## config.mk

```make
export PLATFORM = ihp-sg13g2
export DESIGN_NAME = trunc_mask_ctrl_flat
export DESIGN_NICKNAME = d
export VERILOG_FILES = /design/src/rtl/trunc_mask_ctrl_pkg.sv /design/src/rtl/trunc_mask_ctrl_if.sv /design/src/rtl/trunc_mask_ctrl_ch_fsm.sv /design/src/rtl/trunc_mask_ctrl.sv /design/src/flat_wrapper.sv
export SDC_FILE = /design/constraint.sdc
export NUM_CORES = 1
export LEC_CHECK = 0
export BUFFER_PORTS_ARGS = -buffer_cell sg13g2_buf_2
export CORE_MARGIN = 20
export CORE_UTILIZATION = 61
export CTS_BUF_LIST = sg13g2_buf_8
export DETAILED_ROUTE_END_ITERATION = 6
export PLACE_DENSITY_LB_ADDON = 0.25
export SLEW_MARGIN = 20
export SYNTH_ARGS = -nofsm -noshare
export SYNTH_HDL_FRONTEND = slang
export SYNTH_SLANG_ARGS = --single-unit
export TNS_END_PERCENT = 30
```

## constraint.sdc

```tcl
create_clock -name clk -period 3 [get_ports clk]
set_input_delay 0.6 -clock clk [delete_from_list [all_inputs] [get_ports clk]]
set_output_delay 0.6 -clock clk [all_outputs]
set_load 0.005 [all_outputs]
```

## src/rtl/trunc_mask_ctrl_pkg.sv

```systemverilog
// trunc_pkg: shared types and helpers for trunc_mask_ctrl.
// Holds the channel state enum, mode encoding and the level-to-mask rule.
package trunc_pkg;

  localparam int MAX_DATA_W = 256;

  typedef enum logic [1:0] {
    IDLE = 2'd0,
    WAIT = 2'd1,
    HOLD = 2'd2
  } ch_state_e;

  typedef logic ch_mode_t;

  localparam ch_mode_t MODE_STATIC = 1'b0;
  localparam ch_mode_t MODE_RAMP   = 1'b1;

  // nbits(k) = 2k + (k mod 2), capped so the MSB is never cleared.
  function automatic logic [MAX_DATA_W-1:0] level_to_mask(
    input int level,
    input int data_w
  );
    int                    nbits;
    logic [MAX_DATA_W-1:0] m;
    nbits = 2 * level + (level % 2);
    if (nbits > data_w - 1) nbits = data_w - 1;
    m = '0;
    for (int i = 0; i < MAX_DATA_W; i++) begin
      m[i] = (i < nbits);
    end
    return m;
  endfunction

endpackage

```

## src/rtl/trunc_mask_ctrl_if.sv

```systemverilog
// trunc_cfg_if: config request channel for trunc_mask_ctrl.
// Ports: cfg_valid/cfg_ready handshake, cfg_ch, cfg_level, cfg_ramp.
interface trunc_cfg_if #(
  parameter int CH_W    = 2,
  parameter int LEVEL_W = 4
);

  logic               cfg_valid;
  logic               cfg_ready;
  logic [CH_W-1:0]    cfg_ch;
  logic [LEVEL_W-1:0] cfg_level;
  logic               cfg_ramp;

  modport master (
    output cfg_valid,
    output cfg_ch,
    output cfg_level,
    output cfg_ramp,
    input  cfg_ready
  );

  modport slave (
    input  cfg_valid,
    input  cfg_ch,
    input  cfg_level,
    input  cfg_ramp,
    output cfg_ready
  );

endinterface

```

## src/rtl/trunc_mask_ctrl_ch_fsm.sv

```systemverilog
// trunc_ch_fsm: one channel of the truncation-mask controller.
// In: wr_en/wr_level/wr_ramp (accepted request), idle_i (lane idle).
// Out: busy_o, cur_o (applied level), mask_o (registered LSB mask).
module trunc_ch_fsm
  import trunc_pkg::*;
#(
  parameter int DATA_W   = 32,
  parameter int LEVEL_W  = 4,
  parameter int STEP_CYC = 16
) (
  input  logic               clk,
  input  logic               rst_n,
  input  logic               wr_en,
  input  logic [LEVEL_W-1:0] wr_level,
  input  logic               wr_ramp,
  input  logic               idle_i,
  output logic               busy_o,
  output logic [LEVEL_W-1:0] cur_o,
  output logic [DATA_W-1:0]  mask_o
);

  localparam int TMR_W =
    (STEP_CYC > 1) ? $clog2(STEP_CYC) : 1;
  localparam logic [TMR_W-1:0] TMR_LOAD =
    TMR_W'(STEP_CYC - 1);

  ch_state_e          state_q, state_d;
  ch_mode_t           mode_q, mode_d;
  logic [LEVEL_W-1:0] tgt_q, tgt_d;
  logic [LEVEL_W-1:0] cur_q, cur_d;
  logic [TMR_W-1:0]   timer_q, timer_d;
  logic [DATA_W-1:0]  mask_q, mask_d;

  always_ff @(posedge clk or negedge rst_n) begin
    if (!rst_n) begin
      state_q <= IDLE;
      mode_q  <= MODE_STATIC;
      tgt_q   <= '0;
      cur_q   <= '0;
      timer_q <= '0;
      mask_q  <= '0;
    end else begin
      state_q <= state_d;
      mode_q  <= mode_d;
      tgt_q   <= tgt_d;
      cur_q   <= cur_d;
      timer_q <= timer_d;
      mask_q  <= mask_d;
    end
  end

  always_comb begin
    state_d = state_q;
    mode_d  = mode_q;
    tgt_d   = tgt_q;
    cur_d   = cur_q;
    timer_d = timer_q;
    mask_d  = mask_q;
    unique case (state_q)
      IDLE: begin
        if (wr_en && (wr_level != cur_q)) begin
          tgt_d   = wr_level;
          mode_d  = wr_ramp;
          state_d = WAIT;
        end
      end
      WAIT: begin
        // Mask only moves while the lane is idle.
        if (idle_i) begin
          if (mode_q == MODE_RAMP) begin
            cur_d = (tgt_q > cur_q)
              ? cur_q + LEVEL_W'(1)
              : cur_q - LEVEL_W'(1);
          end else begin
            cur_d = tgt_q;
          end
          mask_d = DATA_W'(
            level_to_mask(int'(cur_d), DATA_W));
          if (cur_d == tgt_q) begin
            state_d = IDLE;
          end else begin
            state_d = HOLD;
            timer_d = TMR_LOAD;
          end
        end
      end
      HOLD: begin
        if (timer_q == '0) begin
          state_d = WAIT;
        end else begin
          timer_d = timer_q - TMR_W'(1);
        end
      end
      default: state_d = IDLE;
    endcase
  end

  assign busy_o = (state_q != IDLE);
  assign cur_o  = cur_q;
  assign mask_o = mask_q;

endmodule

```

## src/rtl/trunc_mask_ctrl.sv

```systemverilog
// trunc_mask_ctrl: N_CH-channel truncation-mask controller.
// Ports: clk, rst_n, cfg (slave request port), ch_idle,
//        trunc_mask, cur_level, busy (per-channel, packed).
module trunc_mask_ctrl
  import trunc_pkg::*;
#(
  parameter int DATA_W   = 32,
  parameter int LEVEL_W  = 4,
  parameter int N_CH     = 4,
  parameter int STEP_CYC = 16,
  parameter int CH_W     =
    (N_CH > 1) ? $clog2(N_CH) : 1
) (
  input  logic                      clk,
  input  logic                      rst_n,
  trunc_cfg_if.slave                cfg,
  input  logic [N_CH-1:0]           ch_idle,
  output logic [N_CH*DATA_W-1:0]    trunc_mask,
  output logic [N_CH*LEVEL_W-1:0]   cur_level,
  output logic [N_CH-1:0]           busy
);

  logic [N_CH-1:0] busy_w;
  logic [N_CH-1:0] wr_en;
  logic            cfg_ready_c;

  // Out-of-range channels match no entry: ready stays 1
  // and no strobe fires, so the request is dropped.
  always_comb begin
    cfg_ready_c = 1'b1;
    for (int c = 0; c < N_CH; c++) begin
      if (cfg.cfg_ch == CH_W'(c)) begin
        cfg_ready_c = !busy_w[c];
      end
    end
    wr_en = '0;
    for (int c = 0; c < N_CH; c++) begin
      wr_en[c] = cfg.cfg_valid && cfg_ready_c
        && (cfg.cfg_ch == CH_W'(c));
    end
  end

  assign cfg.cfg_ready = cfg_ready_c;
  assign busy          = busy_w;

  for (genvar c = 0; c < N_CH; c++) begin : g_ch
    trunc_ch_fsm #(
      .DATA_W   (DATA_W),
      .LEVEL_W  (LEVEL_W),
      .STEP_CYC (STEP_CYC)
    ) u_ch (
      .clk      (clk),
      .rst_n    (rst_n),
      .wr_en    (wr_en[c]),
      .wr_level (cfg.cfg_level),
      .wr_ramp  (cfg.cfg_ramp),
      .idle_i   (ch_idle[c]),
      .busy_o   (busy_w[c]),
      .cur_o    (cur_level[c*LEVEL_W +: LEVEL_W]),
      .mask_o   (trunc_mask[c*DATA_W +: DATA_W])
    );
  end

endmodule

```

## src/flat_wrapper.sv

```systemverilog
// flat-port wrapper written by rule: the top's interface ports become plain ports
module trunc_mask_ctrl_flat import trunc_pkg::*;
#(
  parameter int DATA_W   = 32,
  parameter int LEVEL_W  = 4,
  parameter int N_CH     = 4,
  parameter int STEP_CYC = 16,
  parameter int CH_W     =
    (N_CH > 1) ? $clog2(N_CH) : 1
)
  (clk, rst_n, ch_idle, trunc_mask, cur_level, busy, cfg_cfg_valid, cfg_cfg_ch, cfg_cfg_level, cfg_cfg_ramp, cfg_cfg_ready);
  trunc_cfg_if #(.CH_W(CH_W), .LEVEL_W(LEVEL_W)) cfg_i ();
  input  logic clk;
  input  logic rst_n;
  input  logic [N_CH-1:0] ch_idle;
  output logic [N_CH*DATA_W-1:0] trunc_mask;
  output logic [N_CH*LEVEL_W-1:0] cur_level;
  output logic [N_CH-1:0] busy;
  input wire logic [$bits(cfg_i.cfg_valid)-1:0] cfg_cfg_valid;
  input wire logic [$bits(cfg_i.cfg_ch)-1:0] cfg_cfg_ch;
  input wire logic [$bits(cfg_i.cfg_level)-1:0] cfg_cfg_level;
  input wire logic [$bits(cfg_i.cfg_ramp)-1:0] cfg_cfg_ramp;
  output wire logic [$bits(cfg_i.cfg_ready)-1:0] cfg_cfg_ready;
  assign cfg_i.cfg_valid = cfg_cfg_valid;
  assign cfg_i.cfg_ch = cfg_cfg_ch;
  assign cfg_i.cfg_level = cfg_cfg_level;
  assign cfg_i.cfg_ramp = cfg_cfg_ramp;
  assign cfg_cfg_ready = cfg_i.cfg_ready;
  trunc_mask_ctrl #(.DATA_W(DATA_W), .LEVEL_W(LEVEL_W), .N_CH(N_CH), .STEP_CYC(STEP_CYC), .CH_W(CH_W)) u_core (.clk(clk), .rst_n(rst_n), .cfg(cfg_i), .ch_idle(ch_idle), .trunc_mask(trunc_mask), .cur_level(cur_level), .busy(busy));
endmodule
```

After elaboration in Yosys (flattened, before gate mapping)
Cells that the tools add are included.

word-level totals
  register bits after elaboration = 188
  input port bits = 14
  word-level logic and storage cells = 329

cells by class
  add/sub/neg operators = 16
  $lt $le $gt $ge = 136
  equal/unequal tests = 39
  multiplexer cells = 68
  reductions and logical operators = 46

operators with widths
  cell                                                            number
  less-than comparator 6 x 32 -> 1 bit (first input constant)     64
  less-than comparator 5 x 32 -> 1 bit (first input constant)     32
  less-than comparator 4 x 32 -> 1 bit (first input constant)     16
  less-than comparator 3 x 32 -> 1 bit (first input constant)     8
  2-to-1 mux 32 bit                                               8
  less-than comparator 1 x 32 -> 1 bit (first input constant)     4
  less-than comparator 2 x 32 -> 1 bit (first input constant)     4
  2-to-1 mux 4 bit                                                28
  != test 2 bit (second input constant)                           20
  2-to-1 mux 2 bit                                                16
  case mux 4 bit (2 select lines)                                 4
  subtractor 4 x 1 -> 4 bit (second input constant)               8
  adder 5 x 1 -> 6 bit                                            4
  greater-than comparator 6 x 5 -> 1 bit (second input constant)  4
  2-to-1 mux 6 bit                                                4
  case mux 2 bit (3 select lines)                                 4
  adder 4 x 1 -> 4 bit (second input constant)                    4
  equality test 4 bit                                             4
  greater-than comparator 4 bit                                   4
  logical NOT 4 bit                                               4
  != test 4 bit                                                   4
  AND reduction 2 bit                                             8
  AND reduction 4 bit                                             4
  nonzero test 2 bit                                              8
  7 further kinds                                                 37

Logic depth before layout (Yosys ltp)
Gate-level depths: netlist of the first run.

  word-level depth = 11
  mapped depth = 11

By module
A second synthesis of the first run with hierarchy kept.

unflattened totals
  cells, all modules = 992
  area, all modules = 14316.0 um^2

modules (own cells, without submodules)
  module                                   times used  cells each  area an instance (um^2)
  trunc_ch_fsm at u_core.g_ch[1].u_ch ...  2           260         3726.4
  trunc_ch_fsm at u_core.g_ch[3].u_ch      1           236         3449.0
  trunc_ch_fsm at u_core.g_ch[0].u_ch      1           227         3312.7
  trunc_mask_ctrl                          1           9           101.6

Worst setup path after synthesis of the first run
Ideal clock, no wire load.

  path kind = reg-to-reg
  start point = register, netlist name u_core.g_ch[1].u_ch.mask_o[15]
  end point = register u_core.g_ch[1].u_ch.mask_q[21]
  data arrival time = 1.448 ns
  required time = 2.876 ns
  slack = 1.428 ns
  cell stages (with the launch flop) = 11
  period minus slack after synthesis = 1.572 ns
  cells stage by stage = dfrbpq_1 buf_8 nor2b_2 a221oi_1 a221oi_1 mux2_1 xor2_1 mux2_2 buf_8 nor3_1 o21ai_1

RTL lines
  what                  RTL line                      source
  end signal, assigned  trunc_mask_ctrl_ch_fsm.sv:48  mask_q <= mask_d;
  end, declared         trunc_mask_ctrl_ch_fsm.sv:32  logic [DATA_W-1:0] mask_q, mask_d;

Worst setup path after layout of the first run
  start point = register u_core.g_ch[1].u_ch.cur_q[0]
  end point = register u_core.g_ch[1].u_ch.mask_q[27]

between the ends
  longest elaborated chain between the ends = 11

RTL lines
  what                                               RTL line                      source
  start, declared                                    trunc_mask_ctrl_ch_fsm.sv:30  logic [LEVEL_W-1:0] cur_q, cur_d;
  start signal, assigned                             trunc_mask_ctrl_ch_fsm.sv:46  cur_q <= cur_d;
  subtractor 4 x 1 -> 4 bit (tied with other cells)  trunc_mask_ctrl_ch_fsm.sv:73  : cur_q - LEVEL_W'(1);
  2-to-1 mux 4 bit (*)                               trunc_mask_ctrl_ch_fsm.sv:72  ? cur_q + LEVEL_W'(1)
  2-to-1 mux 4 bit (*)                               trunc_mask_ctrl_ch_fsm.sv:70  if (mode_q == MODE_RAMP) begin
  2-to-1 mux 4 bit (*)                               trunc_mask_ctrl_ch_fsm.sv:69  if (idle_i) begin
  2-to-1 mux 4 bit (*)                               trunc_mask_ctrl_ch_fsm.sv:59  unique case (state_q)
  adder 5 x 1 -> 6 bit (*)                           trunc_mask_ctrl_pkg.sv:25     nbits = 2 * level + (level % 2);
  greater-than comparator 6 x 5 -> 1 bit             trunc_mask_ctrl_pkg.sv:26     if (nbits > data_w - 1) nbits = data_w - 1;
  2-to-1 mux 6 bit (*)                               trunc_mask_ctrl_pkg.sv:26
  2-to-1 mux 32 bit (*)                              trunc_mask_ctrl_ch_fsm.sv:69
  2-to-1 mux 32 bit (*)                              trunc_mask_ctrl_ch_fsm.sv:59
  less-than comparator 6 x 32 -> 1 bit (*)           trunc_mask_ctrl_pkg.sv:29     m[i] = (i < nbits);

Every way passes the cells marked *; elsewhere a longest branch is shown, timed or not. The select of a mux whose other input is x is not followed.
A chain may end at the register's enable or synchronous reset.

==> out/metrics.csv, run 1 <==
stage;metric;value;unit
floorplanning;die_h;187.3;um
synth;syn_avg_cell_area;14.45;um2
sta;finalClockSkew;0.009263;ns
floorplanning;taps;0;
global_routing;grt_max_degree;17;
floorplanning;ios;163;
critical_path;arrival;2.11;ns
route;drtAntennaViolNets;0;
placed_design;dp_hpwl;20.33;mm
critical_path;worstPathMaxFanout;8;
critical_path;crit_path_end_kind;register;
sta;hold_violations;0;
sta;finalCriticalPeriod;1.945;ns
pwr;power_leakage;476.1;nW
critical_path;criticalPathCategory;register to register;
clocking;cts_root_buffer;buf_8;
pwr;pwr-share-clk;0.203;
worst_hold_path;holdCritPathClass;register to register;
floorplanning;die-area;35080;um2
synth;ys.flop_type;dfrbpq_1;
global_routing;grt_use_total;0.1009;
flow_run;cap_viol_max_count;0;
route;drtIter0Drc;326;
route;wl_per_cell;25.27;um
critical_path;cp-start-kind;register;
status;violations;max-fanout violations;
worst_hold_path;hold_depth;2;
global_routing;grt_pass1_wl;42.44;mm
sta;slew_headroom;0.8007;
floorplanning;fp.dieW;187.3;um
clocking;post_cts_resized;0;
global_routing;overflow;0;
global_routing;antenna_found_initial;0;
sta;timing.hold.ws;0.2836;ns
layout;areaGrowthSynthToFinish;14.49;%
sta;post-route-period-util;0.6485;
layout;drive_above_1_share;0.2070;
sta;setup_violations;0;
global_routing;grt_pass1_vias;6495;
clocking;h-tree-depth;5;
clocking;numCtsBuffers;49;
sta;worstMarginPinSlew;0.4996;ns
critical_path;rrSetupSlack;1.05;ns
clocking;clk_latency;0.30;ns
pwr;p_per_area;575.6;nW/um2
synth;ys_ff_latch;116;
synth;ys_types;38;
route;drc_errors;0;
pwr;switching_share;0.3357;
sta;finalSetupTns;0;ns
sta;slew_viol_final;0;
sta;drv_fanout;1;
layout;antennaDiodeCount;0;
route;totalWireLength;26.74;mm
floorplanning;core_area;21100;um2
synth;ys_seq_area_frac;0.4294;
pwr;seq_power_share;0.397;
pwr;internal_power;5.793;mW
placed_design;io_buffers;158;
status;status;complete, but fails checks;
layout;final_nets;1062;
placed_design;gp_congestion;0.5900;
route;routed_via_density;6.136;
synth;syn_area;13230;um2
clocking;cts_setup_buffers;0;
clocking;cts_buffer_depth;3;
critical_path;crit_required;3.16;ns
route;dr.pass1.iters;4;
sta;max_freq;0.5140;GHz
synth;postSynthCellCount;916;
sta;rsz0062_at_grt;false;
synth;yosys_warnings;1;
route;vias;6492;
pwr;peakVddDrop;6417;uV
clocking;cts_tree;built;
floorplanning;fp-row-count;38;
floorplanning;start_util;0.6273;
clocking;path_clk_slew;0.03;ns
pwr;p_comb_frac;0.400;
clocking;cts_hold_buf;0;
critical_path;reg2regPathDepth;9;
clocking;cts.sinks;116;
pwr;p_sw;2.928;mW
-- critical path, stage by stage, from the launching register on --
cell      delay [ns]
dfrbpq_1        0.23
buf_1           0.20
o21ai_1         0.14
a221oi_1        0.32
mux2_1          0.24
xor2_1          0.12
mux2_2          0.14
buf_1           0.18
nand2_2         0.12
o21ai_1         0.12
-- power groups by stage --
stage	Clock (mW)	Combinational, mW	Sequential (mW)
after floorplan	0	2.72	3.27
after global placement	0	3.42	3.46
after detailed placement	0	3.47	3.47
after CTS	1.77	3.51	3.47
after global routing	1.86	3.89	3.54
final	1.77	3.49	3.46
-- stage by stage --
stage / instances / power, mW / worst slack (ns) / util / instance area, um2
after floorplan: 919 / 5.998 / 1.428 / - / 13260
after global placement: 997 / 6.871 / 1.191 / 0.6603 / 13930
after detailed placement: 997 / 6.947 / 1.132 / 0.6603 / 13930
after CTS: 1058 / 8.746 / 1.080 / 0.7182 / 15150
after global routing: 1058 / 9.282 / 0.9092 / 0.7182 / 15150
final: 1058 / 8.721 / 1.055 / 0.7182 / 15150
-- synth_stat cells, types with 6 or more instances --
library cell / count / area, um2
dfrbpq_1: 116 / 5683
buf_1: 110 / 798.3
nand2_1: 84 / 609.6
o21ai_1: 81 / 734.8
nor2_1: 71 / 515.3
inv_1: 57 / 310.3
a21oi_1: 47 / 426.4
nor2b_1: 37 / 335.7
a22oi_1: 36 / 390.5
mux2_1: 34 / 616.9
nand2b_1: 29 / 263.1
nor3_1: 26 / 235.9
buf_2: 23 / 208.7
xnor2_1: 23 / 333.8
nand3_1: 21 / 190.5
a221oi_1: 17 / 246.8
and2_1: 16 / 145.2
nor4_1: 14 / 152.4
a21o_1: 12 / 152.4
or2_1: 11 / 99.79
xor2_1: 10 / 145.2
nand3b_1: 6 / 76.20
nand4_1: 6 / 65.32
-- sequential cells by signal, summed over array words and instances, names as in the netlist --
name / cells
u_core.g_ch.u_ch.cur_o: 15
u_core.g_ch.u_ch.tgt_q: 16
u_core.g_ch.u_ch.mode_q: 4
u_core.g_ch.u_ch.state_q: 8
u_core.g_ch.u_ch.timer_q: 16
u_core.g_ch.u_ch.mask_o: 57
-- final timing paths --
path / endpoint / startpoint
setup / recovery: u_core.g_ch[1].u_ch.mask_o[27]$_DFFE_PN0P_ / u_core.g_ch[1].u_ch.cur_o[0]$_DFFE_PN0P_
hold reg to reg: u_core.g_ch[1].u_ch.mask_o[23]$_DFFE_PN0P_ / u_core.g_ch[1].u_ch.mask_o[23]$_DFFE_PN0P_
max in group asynchronous: u_core.g_ch[2].u_ch.mask_o[10]$_DFFE_PN0P_ / rst_n
setup reg to reg: u_core.g_ch[1].u_ch.mask_o[27]$_DFFE_PN0P_ / u_core.g_ch[1].u_ch.cur_o[0]$_DFFE_PN0P_
min in group asynchronous: u_core.g_ch[1].u_ch.mask_o[11]$_DFFE_PN0P_ / rst_n
hold / removal: u_core.g_ch[1].u_ch.mask_o[23]$_DFFE_PN0P_ / u_core.g_ch[1].u_ch.mask_o[23]$_DFFE_PN0P_
-- metal layers --
| metal | wire (um) | vias to the layer above | GRT usage |
|---|---|---|---|
| Metal5 | 0 | - | 0 |
| Metal4 | 958 | 0 | 0.002657 |
| Metal3 | 12370 | 178 | 0.1602 |
| Metal2 | 13410 | 2938 | 0.2515 |
| Metal1 | - | 3376 | - |
-- cell usage in the layout (no fill, tap or decap), types with 2 or more instances in the layout --
cell type | netlist | routed
nor2b_2 | 2 | 2
xor2_1 | 10 | 10
or4_1 | 3 | 3
a21o_1 | 12 | 12
a21oi_1 | 47 | 47
nor2_2 | 4 | 4
nand4_1 | 6 | 6
nand3b_1 | 6 | 6
mux2_1 | 34 | 34
buf_2 | 23 | 159
nand3_1 | 21 | 21
nand2b_1 | 29 | 29
xnor2_1 | 23 | 23
a22oi_1 | 36 | 36
a221oi_1 | 17 | 17
nor2_1 | 71 | 71
or2_1 | 11 | 11
o21ai_1 | 81 | 81
dfrbpq_1 | 116 | 116
buf_8 | 2 | 49
and3_1 | 3 | 3
tielo | 1 | 4
nor2b_1 | 37 | 37
nand2_1 | 84 | 84
nor4_1 | 14 | 14
buf_1 | 110 | 60
inv_1 | 57 | 69
nor3_1 | 26 | 26
and2_1 | 16 | 16
nor3_2 | 2 | 2
-- kinds of logic after synthesis --
kind of cell | after synthesis | synth area share
buffers and inverters | 198 | 0.1144
other | 1 | 0.0005485
xor gates and xnor gates | 33 | 0.03620
and+or+nand+nor | 338 | 0.2199
DFF | 116 | 0.4294
muxes | 36 | 0.05101
AOI/OAI and AO/OA | 194 | 0.1485
-- layout make-up --
type                       instances  area (um2)
clock inverter                    12       65.32
timing repair buffer             219        1878
clock buffer                      49        1156
tie                                4       29.03
multi-input combinational        601        6031
sequential                       116        5683
fill                             994        5946
inverter                          57       310.3
Note: power is estimated with default switching activity, not from simulation.
==> run 2: changes to the inputs <==
--- a/config.mk
+++ b/config.mk
@@ -7,7 +7,7 @@
 export LEC_CHECK = 0
 export BUFFER_PORTS_ARGS = -buffer_cell sg13g2_buf_2
 export CORE_MARGIN = 20
-export CORE_UTILIZATION = 61
+export CORE_UTILIZATION = 56
 export CTS_BUF_LIST = sg13g2_buf_8
 export DETAILED_ROUTE_END_ITERATION = 6
 export PLACE_DENSITY_LB_ADDON = 0.25
==> constraint.sdc (replaced) <==
create_clock -name clk -period 2 [get_ports clk]
set_input_delay 0.4 -clock clk [delete_from_list [all_inputs] [get_ports clk]]
set_output_delay 0.4 -clock clk [all_outputs]
set_load 0.005 [all_outputs]
==> out/metrics.csv, run 2 (synthesis gave the netlist of run 1 again) <==
stage;metric;value;unit
status;status;complete, but fails checks;
status;violations;max-fanout violations;
critical_path;cpMostUsedCell;a221oi_1;
sta;slew_headroom;0.8081;
placed_design;dp_hpwl;20.90;mm
placed_design;dp.cells;1006;
pwr;peakVddDrop;12670;uV
layout;final_area;15220;um2
critical_path;rr_startpoint;u_core.g_ch[1].u_ch.mask_o[15]$_DFFE_PN0P_;
worst_hold_path;holdCritPathClass;register to register;
clocking;cts_buffer_depth;3;
floorplanning;fp.dieW;193.7;um
floorplanning;core_area;22570;um2
route;drtIter0Drc;257;
global_routing;overflow;0;
pwr;p_sw;4.403;mW
sta;finalSetupTns;0;ns
route;vias;6353;
floorplanning;fp-row-count;39;
global_routing;grt_pass1_wl;43.29;mm
pwr;internal_power;8.703;mW
layout;num-fill-cells;1135;
sta;finalClockSkew;0.008033;ns
route;totalWireLength;27.48;mm
pwr;seq_power_share;0.395;
global_routing;grt_pass1_vias;6498;
floorplanning;die_h;193.7;um
layout;drive_above_1_share;0.2062;
sta;post-route-period-util;0.9089;
clocking;cts_setup_buffers;0;
clocking;cts_root_buffer;buf_8;
critical_path;crit_path_end_kind;register;
critical_path;cp-start-kind;register;
worst_hold_path;hp-start;u_core.g_ch[3].u_ch.mask_o[11]$_DFFE_PN0P_;
sta;rsz0062_at_grt;false;
clocking;post_cts_resized;0;
critical_path;cp_cell_sequence;nor2b_2 -> a221oi_1 -> a221oi_1 -> mux2_1 -> xor2_1 -> mux2_2 -> buf_1 -> nor3_1 -> o21ai_1;
pwr;p_comb_frac;0.402;
pwr;power_leakage;555.1;nW
clocking;path_clk_slew;0.02;ns
global_routing;grt_max_degree;17;
layout;final_cell_mix;buf_2 (160), dfrbpq_1 (116), nand2_1 (84);
floorplanning;ios;163;
pwr;p_per_area;861.2;nW/um2
critical_path;worstPathMaxFanout;8;
flow_run;cap_viol_max_count;0;
global_routing;antenna_found_initial;0;
floorplanning;die-area;37530;um2
sta;slew_viol_final;0;
placed_design;gp_congestion;0.6047;
route;routed_via_density;5.954;
worst_hold_path;whs_endpoint;u_core.g_ch[3].u_ch.mask_o[11]$_DFFE_PN0P_;
clocking;clk_latency;0.30;ns
route;dr.pass1.iters;4;
worst_hold_path;hold_depth;2;
pwr;switching_share;0.3360;
floorplanning;taps;0;
layout;areaGrowthSynthToFinish;15.00;%
sta;worstMarginPinSlew;0.4812;ns
placed_design;placed_area;14000;um2
sta;finalCriticalPeriod;1.818;ns
critical_path;timing.rr.end;u_core.g_ch[1].u_ch.mask_o[21]$_DFFE_PN0P_;
global_routing;grt_use_total;0.09884;
clocking;cts.sinks;116;
floorplanning;start_util;0.5863;
sta;hold_violations;0;
layout;final_nets;1071;
sta;setup_violations;0;
sta;max_freq;0.5501;GHz
clocking;numCtsBuffers;49;
clocking;h-tree-depth;5;
placed_design;io_buffers;158;
route;drc_errors;0;
critical_path;cpMaxStageDelayCell;a221oi_1;
critical_path;crit_required;2.17;ns
pwr;pwr-share-clk;0.203;
clocking;cts_tree;built;
route;wl_per_cell;25.76;um
layout;antennaDiodeCount;0;
layout;final_common_cell;buf_2;
critical_path;reg2regPathDepth;9;
clocking;cts_hold_buf;0;
critical_path;arrival;1.99;ns
layout;largest_reg_flops;57;
critical_path;cp_slowest_stage_delay;0.31;ns
route;drtAntennaViolNets;0;
critical_path;criticalPathCategory;register to register;
sta;drv_fanout;1;
critical_path;rrSetupSlack;0.18;ns
layout;final-instance-count-excl-fill;1067;
[run 2: cell count changes in the layout (fill, tap and decap cells not counted), sizes merged]
cell,delta
buf,+9
[run 2: critical path, delay by kind of cell (launching register included)]
kind            cells  cell delay [ns]
compound gates      3             0.46
xor+xnor            1             0.12
buf+inv             1             0.14
flops               1             0.26
mux                 2             0.42
simple gates        2             0.31
[run 2: per-stage QoR]
stage	hold WS, ns	util	setup slack (ns)	power (mW)
after floorplan	0.2700	-	0.4279	8.997
after global routing	0.3004	0.6742	0.04875	14.00
after global placement	0.2748	0.6201	0.2712	10.34
after CTS	0.2844	0.6742	0.1913	13.16
after detailed placement	0.2775	0.6201	0.2052	10.45
final	0.2826	0.6742	0.1822	13.11
[run 2: worst max path at each step]
stage,slack (ns),endpoint,cells past startpoint,from
final,0.18,u_core.g_ch[1].u_ch.mask_o[21]$_DFFE_PN0P_,9,u_core.g_ch[1].u_ch.mask_o[15]$_DFFE_PN0P_
after global routing,0.05,u_core.g_ch[3].u_ch.timer_q[3]$_DFFE_PN0P_,9,u_core.g_ch[3].u_ch.tgt_q[3]$_DFFE_PN0P_
after floorplan,0.43,u_core.g_ch[1].u_ch.mask_o[21]$_DFFE_PN0P_,10,u_core.g_ch[1].u_ch.mask_o[15]$_DFFE_PN0P_
after CTS,0.19,u_core.g_ch[1].u_ch.mask_o[21]$_DFFE_PN0P_,9,u_core.g_ch[1].u_ch.mask_o[15]$_DFFE_PN0P_
after global placement,0.27,u_core.g_ch[1].u_ch.mask_o[21]$_DFFE_PN0P_,9,u_core.g_ch[1].u_ch.mask_o[15]$_DFFE_PN0P_
after detailed placement,0.21,u_core.g_ch[1].u_ch.mask_o[21]$_DFFE_PN0P_,9,u_core.g_ch[1].u_ch.mask_o[15]$_DFFE_PN0P_
[run 2: power by group through the flow]
stage / clock, mW / combinational [mW] / sequential, mW
after floorplan: 0 / 4.09 / 4.91
after global placement: 0 / 5.18 / 5.17
after detailed placement: 0 / 5.25 / 5.20
after CTS: 2.67 / 5.29 / 5.19
after global routing: 2.81 / 5.89 / 5.31
final: 2.66 / 5.27 / 5.18
[run 2: layout make-up]
| class | instances | area (um2) | area share |
|---|---|---|---|
| clock buffers | 49 | 1156 | 0.07594 |
| tie cells | 4 | 29.03 | 0.001907 |
| multi-input cells | 601 | 6031 | 0.3963 |
| inverters | 57 | 310.3 | 0.02039 |
| clock inverters | 12 | 65.32 | 0.004292 |
| repair buffers | 228 | 1945 | 0.1278 |
| flip-flops and latches | 116 | 5683 | 0.3734 |
[run 2: layer usage]
| metal | track usage | wire [um] | vias up |
|---|---|---|---|
| Metal2 | 0.2432 | 14380 | 2844 |
| Metal1 | - | - | 3398 |
| Metal4 | 0 | 459 | 0 |
| Metal3 | 0.1609 | 12650 | 111 |
| Metal5 | 0 | 0 | - |
==> run 3: changes to the inputs <==
==> constraint.sdc (replaced) <==
create_clock -name clk -period 1.9 [get_ports clk]
set_input_delay 0.38 -clock clk [delete_from_list [all_inputs] [get_ports clk]]
set_output_delay 0.38 -clock clk [all_outputs]
set_load 0.005 [all_outputs]
==> out/metrics.csv, run 3 (synthesis gave the netlist of run 1 again) <==
stage;metric;value;unit
sta;slew_headroom;0.8044;
clocking;cts_root_buffer;buf_8;
clocking;h-tree-depth;5;
floorplanning;start_util;0.5863;
critical_path;cpMostUsedCell;a221oi_1;
critical_path;cp-start-kind;register;
pwr;peakVddDrop;12460;uV
route;totalWireLength;26.93;mm
sta;setup_violations;0;
critical_path;cp_slowest_stage_delay;0.26;ns
pwr;power_leakage;560.9;nW
global_routing;grt_pass1_vias;6518;
critical_path;cp_cell_sequence;nor2b_2 -> a221oi_1 -> a221oi_1 -> mux2_1 -> xor2_1 -> mux2_2 -> buf_1 -> nand2_2 -> o21ai_1;
floorplanning;core_area;22570;um2
clocking;cts_tree;built;
clocking;post_cts_resized;0;
floorplanning;fp-row-count;39;
sta;finalClockSkew;0.009160;ns
clocking;path_clk_slew;0.02;ns
clocking;clk_latency;0.30;ns
pwr;p_per_area;900.7;nW/um2
route;dr.pass1.iters;5;
sta;rsz0062_at_grt;false;
sta;drv_fanout;1;
clocking;numCtsBuffers;49;
critical_path;cpMaxStageDelayCell;dfrbpq_1;
route;metal4WireLength;851;um
layout;antennaDiodeCount;0;
global_routing;antenna_found_initial;0;
clocking;cts_setup_buffers;0;
route;drc_errors;0;
critical_path;criticalPathCategory;register to register;
sta;timing.hold.ws;0.2752;ns
status;status;complete, but fails checks;
route;routed_via_density;6.052;
flow_run;cap_viol_max_count;0;
clocking;cts.sinks;116;
placed_design;gp_congestion;0.6022;
sta;max_freq;0.5889;GHz
placed_design;dp_hpwl;20.63;mm
layout;final_cell_mix;buf_2 (160), dfrbpq_1 (116), nand2_1 (84);
global_routing;grt_use_total;0.09628;
floorplanning;die-area;37530;um2
route;wl_per_cell;25.10;um
floorplanning;taps;0;
route;drtAntennaViolNets;0;
layout;drive_above_1_share;0.2050;
critical_path;crit_path_end_kind;register;
layout;final_nets;1077;
floorplanning;fp.dieW;193.7;um
floorplanning;die_h;193.7;um
critical_path;worstPathMaxFanout;8;
global_routing;overflow;0;
sta;worstMarginPinSlew;0.4905;ns
placed_design;io_buffers;158;
global_routing;grt_pass1_wl;42.16;mm
worst_hold_path;holdCritPathClass;input port to register;
sta;hold_violations;0;
layout;areaGrowthSynthToFinish;15.33;%
critical_path;arrival;1.86;ns
sta;slew_viol_final;0;
clocking;cts_buffer_depth;3;
layout;largest_reg_flops;57;
route;wl_metal3;12.38;mm
global_routing;grt_max_degree;17;
clocking;cts_hold_buf;0;
route;drtIter0Drc;292;
sta;finalCriticalPeriod;1.698;ns
status;violations;max-fanout violations;
sta;finalSetupTns;0;ns
route;vias;6494;
layout;final_common_cell;buf_2;
sta;post-route-period-util;0.8938;
floorplanning;ios;163;
route;metal2_length;13.69;mm
critical_path;crit_required;2.07;ns
==> run 3: changes by cell type in the layout (fill, tap and decap cells not counted), sizes merged <==
cell | previous run | this run
buf | 277 | 283
==> run 3: path summary, 6_finish.rpt <==
check / start / to / slack [ns] / cells after the start
worst max-delay path: u_core.g_ch[1].u_ch.mask_o[15]$_DFFE_PN0P_ / u_core.g_ch[1].u_ch.mask_o[26]$_DFFE_PN0P_ / 0.20 / 9
worst min-delay path: ch_idle[0] / u_core.g_ch[0].u_ch.state_q[0]$_DFFE_PN0P_ / 0.28 / 3
worst max register to register: u_core.g_ch[1].u_ch.mask_o[15]$_DFFE_PN0P_ / u_core.g_ch[1].u_ch.mask_o[26]$_DFFE_PN0P_ / 0.20 / 9
worst min register to register: u_core.g_ch[2].u_ch.mask_o[27]$_DFFE_PN0P_ / u_core.g_ch[2].u_ch.mask_o[27]$_DFFE_PN0P_ / 0.28 / 2
max in group asynchronous: rst_n / u_core.g_ch[2].u_ch.mask_o[6]$_DFFE_PN0P_ / 1.02 / 3
min in group asynchronous: rst_n / u_core.g_ch[1].u_ch.mask_o[21]$_DFFE_PN0P_ / 0.34 / 1
==> run 3: report_power, final <==
| part | switching (mW) | internal (mW) |
|---|---|---|
| logic | 3.02 | 2.51 |
| clock network | 0.868 | 1.90 |
| registers | 0.686 | 4.76 |
| total | 4.58 | 9.17 |
==> run 3: critical path: cells and delay by family, from the launching register on <==
kind	cells	cell delay, ns
muxes	2	0.40
AOI/OAI and AO/OA	3	0.39
and+or+nand+nor	2	0.27
DFF	1	0.26
xor gates and xnor gates	1	0.13
buffers and inverters	1	0.12
==> run 3: metrics by stage <==
stage               utilization  setup WS [ns]  instances  total power, mW  cell area, um2
floorplan                     -         0.3279        919            9.471           13260
global placement         0.6221         0.2736       1012            10.90           14040
detailed placement       0.6221         0.2236       1012            10.99           14040
CTS                      0.6762         0.2096       1073            13.82           15260
global route             0.6762        0.03795       1073            14.67           15260
finish                   0.6762         0.2019       1073            13.75           15260
==> run 3: layout make-up <==
class / instances / area (um2)
Multi-Input combinational cell: 601 / 6031
Inverter: 57 / 310.3
Clock inverter: 12 / 65.32
Tie cell: 4 / 29.03
Timing Repair Buffer: 234 / 1989
Clock buffer: 49 / 1156
Fill cell: 1114 / 7310
Sequential cell: 116 / 5683
==> run 3: metal layers <==
layer,GRT usage,vias up,part of all wire
Metal5,0,-,0
Metal4,0.001319,0,0.032
Metal3,0.1579,164,0.46
Metal2,0.2341,2921,0.51
Metal1,-,3409,-
